File: config.mk
export PLATFORM = ihp-sg13g2
export DESIGN_NAME = iter_counter
export DESIGN_NICKNAME = d
export VERILOG_FILES = /design/src/rtl/counter_pkg.sv /design/src/rtl/iter_counter.sv
export SDC_FILE = /design/constraint.sdc
export NUM_CORES = 1
export LEC_CHECK = 0
export ABC_AREA = 1
export CORE_ASPECT_RATIO = 1.1
export CORE_MARGIN = 25
export CORE_UTILIZATION = 40
export DETAILED_ROUTE_END_ITERATION = 12
export DONT_BUFFER_PORTS = 1
export GPL_ROUTABILITY_DRIVEN = 0
export PLACE_DENSITY = 0.61
export SYNTH_ARGS = -nofsm -noshare
export SYNTH_HDL_FRONTEND = slang
export SYNTH_SLANG_ARGS = --single-unit
File: constraint.sdc
create_clock -name clk -period 2.98 [get_ports clk]
set_input_delay 0.298 -clock clk [delete_from_list [all_inputs] [get_ports clk]]
set_output_delay 0.298 -clock clk [all_outputs]
set_load 0.01 [all_outputs]
File: src/rtl/counter_pkg.sv
// rtl/counter_pkg.sv - shared types and encodings for the iteration counter
package counter_pkg;

  typedef enum logic [1:0] {
    IDLE = 2'd0,
    RUN  = 2'd1,
    DONE = 2'd2
  } iter_state_t;

  // Free-run overflow policy encodings for the MODE_WRAP parameter.
  localparam int MODE_WRAP_EN = 1;
  localparam int MODE_SAT     = 0;

endpackage

File: src/rtl/iter_counter.sv
// rtl/iter_counter.sv - free-run / bounded-run iteration counter for the Booth multiplier
module iter_counter
  import counter_pkg::*;
#(
  parameter int WIDTH     = 5,
  parameter int MODE_WRAP = MODE_WRAP_EN
) (
  input  logic             clk,
  input  logic             reset,
  input  logic             clear,
  input  logic             start,
  input  logic [WIDTH-1:0] limit,
  input  logic             up_dn,
  input  logic             en_pp,
  output logic [WIDTH-1:0] out,
  output logic             tc,
  output logic             busy,
  output logic             done
);

  localparam logic [WIDTH-1:0] ALL_ONES = '1;
  localparam logic [WIDTH-1:0] ONE      = {{(WIDTH-1){1'b0}}, 1'b1};

  iter_state_t      state;
  logic [WIDTH-1:0] limit_q;
  logic             dir_q;

  logic [WIDTH-1:0] free_next;
  logic [WIDTH-1:0] run_next;
  logic             run_hit;

  // Next-count arithmetic: free-run step with overflow policy, and bounded-run step with terminal detect.
  always_comb begin
    free_next = out + ONE;
    run_next  = out;
    run_hit   = 1'b0;
    if (out == ALL_ONES) begin
      free_next = (MODE_WRAP == MODE_WRAP_EN) ? '0 : out;
    end
    if (dir_q) begin
      run_next = out + ONE;
      run_hit  = (run_next == limit_q);
    end else begin
      run_next = out - ONE;
      run_hit  = (run_next == '0);
    end
  end

  // Control FSM and registered outputs; tc and done default low so each is a single-cycle pulse.
  always_ff @(posedge clk or negedge reset) begin
    if (!reset) begin
      state   <= IDLE;
      out     <= '0;
      tc      <= 1'b0;
      busy    <= 1'b0;
      done    <= 1'b0;
      limit_q <= '0;
      dir_q   <= 1'b1;
    end else if (clear) begin
      state <= IDLE;
      out   <= '0;
      tc    <= 1'b0;
      busy  <= 1'b0;
      done  <= 1'b0;
    end else begin
      tc   <= 1'b0;
      done <= 1'b0;
      case (state)
        IDLE: begin
          if (start) begin
            limit_q <= limit;
            dir_q   <= up_dn;
            if (limit == '0) begin
              // A zero-length run completes at once without ever raising busy.
              out   <= '0;
              tc    <= 1'b1;
              state <= DONE;
            end else begin
              out   <= up_dn ? '0 : limit;
              busy  <= 1'b1;
              state <= RUN;
            end
          end else if (en_pp) begin
            out <= free_next;
          end
        end
        RUN: begin
          // The terminal value is reachable only by single steps, so no overflow handling is needed here.
          if (en_pp) begin
            out <= run_next;
            if (run_hit) begin
              tc    <= 1'b1;
              state <= DONE;
            end
          end
        end
        DONE: begin
          done  <= 1'b1;
          busy  <= 1'b0;
          state <= IDLE;
        end
        default: begin
          busy  <= 1'b0;
          state <= IDLE;
        end
      endcase
    end
  end

endmodule

==> results of run 1 <==
## flip-flops by register name (all words and copies together) (netlist names)
signal	cells
state	2
tc	1
done	1
busy	1
out	5
limit_q	5
dir_q	1
## cell families (layout without fill, tap and decap cells)
kind of cell | count (synthesis) | in the layout
simple gates | 85 | 85
buf+inv | 29 | 33
compound gates | 26 | 26
flops | 16 | 16
xor+xnor | 2 | 2
## path summary, 6_finish.rpt
| check | startpoint | slack, ns | cells past startpoint | to |
|---|---|---|---|---|
| min | reset | 0.21 | 0 | busy |
| min reg2reg | limit_q[2] | 0.30 | 2 | limit_q[2] |
| min in group clk | up_dn | 0.21 | 1 | dir_q |
| max in group asynchronous | reset | 2.75 | 0 | out[0] |
| max reg2reg | out[0] | 1.62 | 11 | state[1] |
| max | out[0] | 1.62 | 11 | state[1] |
## metal layers
metal   global-route usage, %  wire [µm]
Metal5                      0          0
Metal4                 0.0635         78
Metal3                   6.98       1900
Metal2                   7.56       1710
## cells in the mapped netlist
library cell / number
nand4_1: 4
dfrbpq_1: 16
buf_8: 1
and3_1: 3
a21oi_1: 6
nor2_2: 1
buf_1: 1
a22oi_1: 1
nor2b_2: 1
and2_1: 2
nand3_1: 13
xnor2_1: 2
inv_1: 24
buf_2: 2
nor2_1: 13
nand2_2: 10
nand2b_1: 1
buf_16: 1
o21ai_1: 18
a21o_1: 1
nand2_1: 37
## power breakdown
| group | internal, mW | switching (mW) |
|---|---|---|
| logic | 0.0421 | 0.0701 |
| clock network | 0.0614 | 0.0489 |
| registers | 0.329 | 0.0219 |
## area by class of cell
type,instances,area [µm²],share of cell area [%]
clock buffers,5,72.6,3.61
multi-input cells,113,992,49.4
flip-flops and latches,16,784,39.0
repair buffers,4,29.0,1.45
inverters,24,131,6.50
==> results by stage, run 1 <==
Status:
- The flow ran to the end, and the final reports show no timing, DRC or antenna violations.

Yosys:
- When the netlist entered floorplanning its net count stood at 169.
- The top cell type's share of synthesized area is 39.2%.
- The synthesized design spends more area on one cell type than any other, namely dfrbpq_1.
- The number of standard cells after synthesis is 158.
- By area the synthesized netlist is led by dfrbpq_1 (39%), nand2_1 (13%), o21ai_1 (8.2%).
- After synthesis, the share of cell area in mux cells is 0%.
- The share of the Yosys chip area taken by registers is 39.2%.
- The synthesized design contains 16 register bits.
- The number of distinct library cell variants in the gate-level netlist after synthesis is 21.
- The count of warnings emitted by yosys is 1.
- The synthesized netlist devotes 12.1% of its cell area to compound gates.
- Of the total synthesized cell area, the portion taken by AND, OR, NAND and NOR gates is 36.1%.
- The dominant combinational cell family by area after synthesis is simple AND/OR/NAND/NOR gates.
- The mean area per synthesized cell is 12.7 µm².
- The cell area that synthesis handed to floorplanning was 2000 µm².
- The share of the synthesized netlist area taken by xor and xnor gates is 1.45%.

Worst setup path:
- The signal on the critical path passes through buf_1, nand3_1, nand2_1, nand2_1, nand2_1, nand2_2, nor2_2, nand2_2, nand2_2, nand3_1, nand2_1.
- The path type of the worst setup path is register to register.
- Among the stages of the critical path, the cell type that occurs most often is nand2_1.
- Together, buffers and inverters on the worst path number 1.
- STA puts the critical path data required time at 3.04 ns.
- The data arrival time of the worst path is 1.42 ns.
- For this run, the slowest stage of the critical path takes 0.29 ns.
- In this run the worst path has a maximum fanout of 8.
- The worst setup path is launched from a register.
- The family of cells with the greatest summed delay on the critical path is simple AND/OR/NAND/NOR gates.
- The master of the slowest instance on the critical path is dfrbpq_1.
- The nature of the critical path endpoint is a register.

Die:
- From left edge to right edge, the die measures 117 µm.
- During I/O placement, the number of pins put on the boundary was 19.
- Once the floorplan was initialized, standard cells occupied 41.8% of the core.
- The die outline area is 14600 µm².
- The region available for standard cell placement spans 4790 µm².
- The well-tap cell count is 0.
- The initialized floorplan defines 19 standard-cell rows.
- The floorplan step set the die height to 124 µm.

Cells and area:
- After the flow finishes, the layout carries non-filler instances totaling 162.
- In the final design database the tool counted 175 nets.
- The repair_antennas step left the layout with diodes totalling 0.
- The post-route core utilization is 41.9%.
- Summing all non-filler instances in the final layout gives an area of 2010 µm².
- From synthesis to final layout, the design area changed by 0.363%.
- The fraction of layout cells with a size suffix above 1 is 10.5%.
- The filler cell count in the final layout is 313.
- The library cell used most frequently in the layout, excluding fill and tap cells, is nand2_1.
- The top cell types in the final layout, fill and taps aside, are nand2_1 (37), inv_1 (24), o21ai_1 (18), dfrbpq_1 (16).

STA:
- The total count of hold-check failures in the final report came to 0.
- The worst-case clock skew is 0.00270 ns.
- Setup repair after global routing left no endpoint under its margin.
- The max-fanout violation count is 0.
- The minimum period implied by the final worst setup slack is 1.36 ns.
- The share of the clock period used by the worst path is 45.7%.
- The worst hold slack across all endpoints is 0.211 ns.
- The post-route worst setup slack is 1.62 ns.
- For the final routed database, the setup TNS stands at 0 ns.
- The highest clock rate is 0.734 GHz.
- For the pin with the worst max-slew slack, the measured transition is 0.221 ns.
- The headroom to the max-slew limit is 91.2%.
- Setup violations remaining at the end of the flow were counted as 0.
- The number of max-slew violations in the final report was 0.

Clock network:
- Post-CTS repair changed the size of 0 cells.
- The clock tree buffer depth is 2.
- Clock-pin slew was measured on the worst setup and hold paths at 0.04 ns.
- The post-CTS setup repair buffer count is 0.
- Clock tree synthesis inserted a total of 5 buffers.
- The sink count of the clock tree is 16.
- TritonCTS built the clock tree.
- In this run the number of H-tree levels came out at 2.
- In this run, post-CTS hold repair placed 0 buffers.
- The cell at the root of the clock tree is buf_4.
- Clock latency on the worst-skew pair, taken at its later pin, is 0.18 ns.

Global routing:
- The total global routing track utilization is 3.65%.
- The via count of the first global-routing pass was 996.
- The global-route wire length before repair is 5.79 mm.
- The pin count of the biggest net entering global routing is 17.
- The number of antenna violations at the first check in global routing is 0.
- The total overflow reported by the global router is 0.

Detailed routing:
- After detailed routing, the total wire length is 3.68 mm.
- The detailed-router iteration count before antenna repair is 4.
- The count of nets left with antenna violations once routing finished came out at 0.
- Detailed routing inserted a total of 984 vias.
- In the routed layout, each cell is associated on average with a via count of 6.07.
- After detailed routing, the number of remaining DRC violations is 0.
- The detailed-route wire length per cell is 22.7 µm.
- The number of design-rule violations left by the first detailed-router iteration is 55.

Placement:
- Input and output buffers added on the ports amount to 0.
- The placed instances occupy a cell area of 1940 µm².
- Summed over all nets, the half-perimeter wirelength after detailed placement is 3.02 mm.
- The worst setup slack before clock tree synthesis is 1.65 ns.
- The number of cells in the design after placement is 157.

Pwr:
- Overall power consumption after layout is estimated at 0.573 mW.
- The peak supply drop is 14.6 mV.
- Power spread over the standard cell area amounts to 285 nW/µm².
- The static leakage is 179 nW.

Min path:
- The min-delay analysis places its worst path in the category input port to async pin.

Job:
- The tool flagged a number of max-cap violations equal to 0.
Power figures use the tool's default switching activity.
==> inputs of run 2 (changes only) <==
--- a/config.mk
+++ b/config.mk
@@ -5,14 +5,14 @@
 export SDC_FILE = /design/constraint.sdc
 export NUM_CORES = 1
 export LEC_CHECK = 0
-export ABC_AREA = 1
+export ABC_AREA = 0
 export CORE_ASPECT_RATIO = 1.1
 export CORE_MARGIN = 25
 export CORE_UTILIZATION = 40
 export DETAILED_ROUTE_END_ITERATION = 12
 export DONT_BUFFER_PORTS = 1
 export GPL_ROUTABILITY_DRIVEN = 0
-export PLACE_DENSITY = 0.61
+export PLACE_DENSITY = 0.63
 export SYNTH_ARGS = -nofsm -noshare
 export SYNTH_HDL_FRONTEND = slang
 export SYNTH_SLANG_ARGS = --single-unit
==> constraint.sdc (replaced) <==
create_clock -name clk -period 1.15 [get_ports clk]
set_input_delay 0.115 -clock clk [delete_from_list [all_inputs] [get_ports clk]]
set_output_delay 0.115 -clock clk [all_outputs]
set_load 0.01 [all_outputs]
==> run 2 against run 1 <==
Compared with the run above: final area rose by 4.6%; sequential power grew to 2.6 times the previous value; non-clock buffer count rose by 12; setup slack worse by 1.5 ns; synthesized cell count fell by 20%; wire length up 9.9%; critical path depth down 6; first-iteration DRC count down 15%; hold slack lost 0.19 ns; global-route usage rose by 0.33 points; critical path type unchanged; critical endpoint unchanged; largest power group unchanged.
==> results by stage, run 2 <==
Yosys:
- Among all cell types in the netlist, the one instantiated most often is dfrbpq_1.
- The count of warnings emitted by yosys is 1.
- The sequential-to-total area share from yosys stat is 39.8%.
- The mean area per synthesized cell is 15.6 µm².
- Yosys attributes the largest share of cell area to dfrbpq_1 (40%), mux2_1 (6.4%), o21ai_1 (5.5%).
- The net count of the mapped netlist is 137.
- The synthesized netlist occupies a cell area of 1970 µm².
- The number of standard cells after synthesis is 126.
- After synthesis, the most frequently instantiated cells are dfrbpq_1 (16), o21ai_1 (12), nand2_1 (11).
- The synthesized design contains 16 register bits.
- The flip-flop cell with the highest count after synthesis is dfrbpq_1.
- The number of distinct library cell variants in the gate-level netlist after synthesis is 31.
- The top cell type's share of synthesized area is 39.8%.
- The biggest area contributor in the post-synthesis netlist is dfrbpq_1.

Job:
- Max-cap violations in this run came to 0.

Clock network:
- CTS saw 16 sinks.
- Buffers inserted during clock tree synthesis total 5.
- At the later pin of the worst-skew pair, clock insertion delay measures 0.18 ns.
- TritonCTS built the clock tree.
- Clock-pin slew was measured on the worst setup and hold paths at 0.04 ns.
- The cell at the root of the clock tree is buf_4.
- The deepest level of the CTS H-tree is 2.
- In this run the deepest clock path goes through 2 buffers.

Worst setup path:
- Data arrives at the worst endpoint at 1.12 ns.
- On the critical path, the stage with the largest delay is an instance of dfrbpq_1.
- The critical path contains buffers and inverters numbering 0 combined.
- STA classifies the critical path startpoint as a register.
- In this run the critical register-to-register path is launched from out[1].
- STA puts the critical path data required time at 1.20 ns.
- The cell depth of the worst flop-to-flop path is 5.
- Along the worst path, the maximum fanout reaches 6.
- The critical path goes through xnor2_1, mux2_1, nor4_2, a21oi_2, o21ai_1.
- The capture point of the worst reg-to-reg path is state[1].
- The reg2reg setup slack is 0.08 ns.
- For this run, the slowest stage of the critical path takes 0.24 ns.
- Grouping stages by cell kind, the critical path spends the most delay in flip-flops.
- The critical path is of the register to register type.
- The nature of the critical path endpoint is a register.

Cells and area:
- The fraction of layout cells with a size suffix above 1 is 11.2%.
- The library cell used most frequently in the layout, excluding fill and tap cells, is dfrbpq_1.
- The net count of the finished layout is 156.
- In the final layout, the registers with the most flip-flops are limit_q x5, out x5, state x2.
- After filler insertion, the fill cell instance count of the layout stands at 305.
- 0 antenna diodes ended up in the layout.
- The count of cells in the finished layout, fillers not included, comes to 143.
- In the layout the commonest cells are dfrbpq_1 (14), o21ai_1 (12), nand2_1 (11), buf_1 (11).
- From synthesis to final layout, the design area changed by 6.63%.

Placement:
- In this run, placement finished with an instance count of 136.
- The half-perimeter wire length after detailed placement is 3.23 mm.
- During placement, the flow inserted port buffers numbering 0.

Pwr:
- The peak supply drop is 5.71 mV.
- In this run switching power makes up 23.6% of total power.
- The sequential fraction of design power is 58.8%.
- The clock share of power is 18.7%.
- The reported net switching power is 0.374 mW.
- The static leakage is 173 nW.
- The total power divided by cell area is 753 nW/µm².
- The relative contribution of combinational cells to total power is 22.5%.
- The internal power of the cells is 1.21 mW.

Global routing:
- For this run the aggregate overflow at the end of global routing stands at 0.
- Metal2 is the most crowded layer.
- The via count of the first global-routing pass is 958.
- The global routing usage on Metal4 is 0%.
- Global routing consumed, on the Metal3 layer, 6.45% of the routing resources.
- Global routing consumed, on the Metal2 layer, 9.83% of the routing resources.
- The number of antenna violations at the first check in global routing was 0.
- The total global routing track utilization is 3.97%.
- The global-route wire length before repair is 6.47 mm.
- Entering global routing, the biggest net connects 17 pins.

Detailed routing:
- The first detailed-routing pass ran for 4 iterations.
- Dividing the detail-routed wire length by the instance count gives 28.3 µm.
- The count of antenna-violating nets left after detailed routing is 0.
- The number of design-rule violations left by the first detailed-router iteration is 47.
- For this block, the routed nets add up to 4.04 mm of wire.
- The total via count after detailed routing is 909.
- The via density per instance is 6.36.
- For this run, design rule violations remaining after detail routing come to 0.

STA:
- Dividing the final minimum period by the clock period gives 93.0%.
- Subtracting the final worst setup slack from the clock period gives 1.07 ns.
- The max-fanout violation count came to 0.
- The number of max-slew violations in the final report is 0.
- The total count of hold-check failures in the final report was 0.
- The highest clock rate is 0.935 GHz.
- Clock skew on the completed layout was measured at 0.00582 ns.
- The actual slew at the worst max-slew pin is 0.231 ns.
- The final sum of negative setup slack is 0 ns.
- The headroom to the max-slew limit is 90.8%.
- The number of endpoints failing setup at the final stage is 0.
- Setup repair after global routing left no endpoint under its margin.

Die:
- The initialized floorplan defines 19 standard-cell rows.
- The initial core utilization is 41.4%.
- The die is 117 µm wide.
- The well-tap cell count is 0.
- The die outline area is 14500 µm².
- After floorplanning, the core was sized to cover 4760 µm².
- The y dimension of the die is 124 µm.
- The count of boundary I/O pins is 19.

Min path:
- The startpoint identified for the worst hold timing path is up_dn.
- In this run the worst hold path is classified as input port to register.
- The worst hold path terminates at dir_q.
- The number of instances on the worst hold path is 1.

Status:
- The flow ran to the end, and the final reports show no timing, DRC or antenna violations.
run 2: cell count changes after synthesis, sizes merged, moves of 7 or more:
cell	before	now
inv	24	7
mux2	0	7
nand2	47	12
nand3	13	3
nor2b	1	8
run 2: timing repair:
action                                  4_1_cts  5_1_grt
resized for setup                             0        5
hold buffers                                  1        0
endpoints found under the setup margin        0        3
hold endpoints to repair                      1        0
setup buffers                                 0        1
run 2: kinds of logic after synthesis:
group	after synthesis	synth area share, %
muxes	7	6.45
AOI/OAI and AO/OA	26	13.1
buffers and inverters	11	6.63
and+or+nand+nor	55	26.0
DFF	16	39.8
xor gates and xnor gates	11	8.10
run 2: cell type report:
class                      instances  area [µm²]  share of cell area, %
timing repair buffer              16         147                   6.99
sequential                        16         787                   37.5
inverter                           7        38.1                   1.81
clock buffer                       5        72.6                   3.45
multi-input combinational         99        1060                   50.3
run 2: worst max path at each step:
stage	from	endpoint	cells past startpoint
5_1_grt	out[1]	tc	5
3_5_place_dp	out[0]	out[1]	7
2_1_floorplan	out[1]	state[1]	6
4_1_cts	out[0]	out[1]	7
6_report	out[1]	state[1]	5
3_3_place_gp	out[0]	tc	6
run 2: stage by stage:
stage / hold WS [ns] / utilization, % / worst slack, ns / area, µm² / power [mW]
after floorplan: 0.174 / - / 0.0953 / 1970 / 1.22
after global placement: 0.183 / 41.7 / 0.0663 / 1980 / 1.26
after detailed placement: 0.183 / 41.7 / 0.0453 / 1980 / 1.27
after CTS: 0.0153 / 43.6 / 0.0289 / 2070 / 1.57
after global routing: 0.0153 / 44.2 / 0.000142 / 2100 / 1.66
final: 0.0172 / 44.2 / 0.0803 / 2100 / 1.58
run 2: power by group through the flow:
stage          Sequential, mW  Clock, mW  Combinational (mW)
2_1_floorplan           0.919          0               0.300
3_3_place_gp            0.933          0               0.331
3_5_place_dp            0.934          0               0.339
4_1_cts                 0.926      0.298               0.343
5_1_grt                 0.939      0.324               0.397
6_report                0.930      0.296               0.357
run 2: per-layer routing:
metal / vias up / wire length (µm)
Metal1: 479 / -
Metal2: 414 / 2070
Metal3: 16 / 1920
Metal4: 0 / 52
Metal5: - / 0
run 2: worst register-to-register path, delay by kind of cell (launching register included):
kind	cells	stage delay, ns
XOR/XNOR	1	0.13
flip-flops	1	0.24
AND/OR/NAND/NOR	1	0.19
AO/OA/AOI/OAI	2	0.19
multiplexers	1	0.20
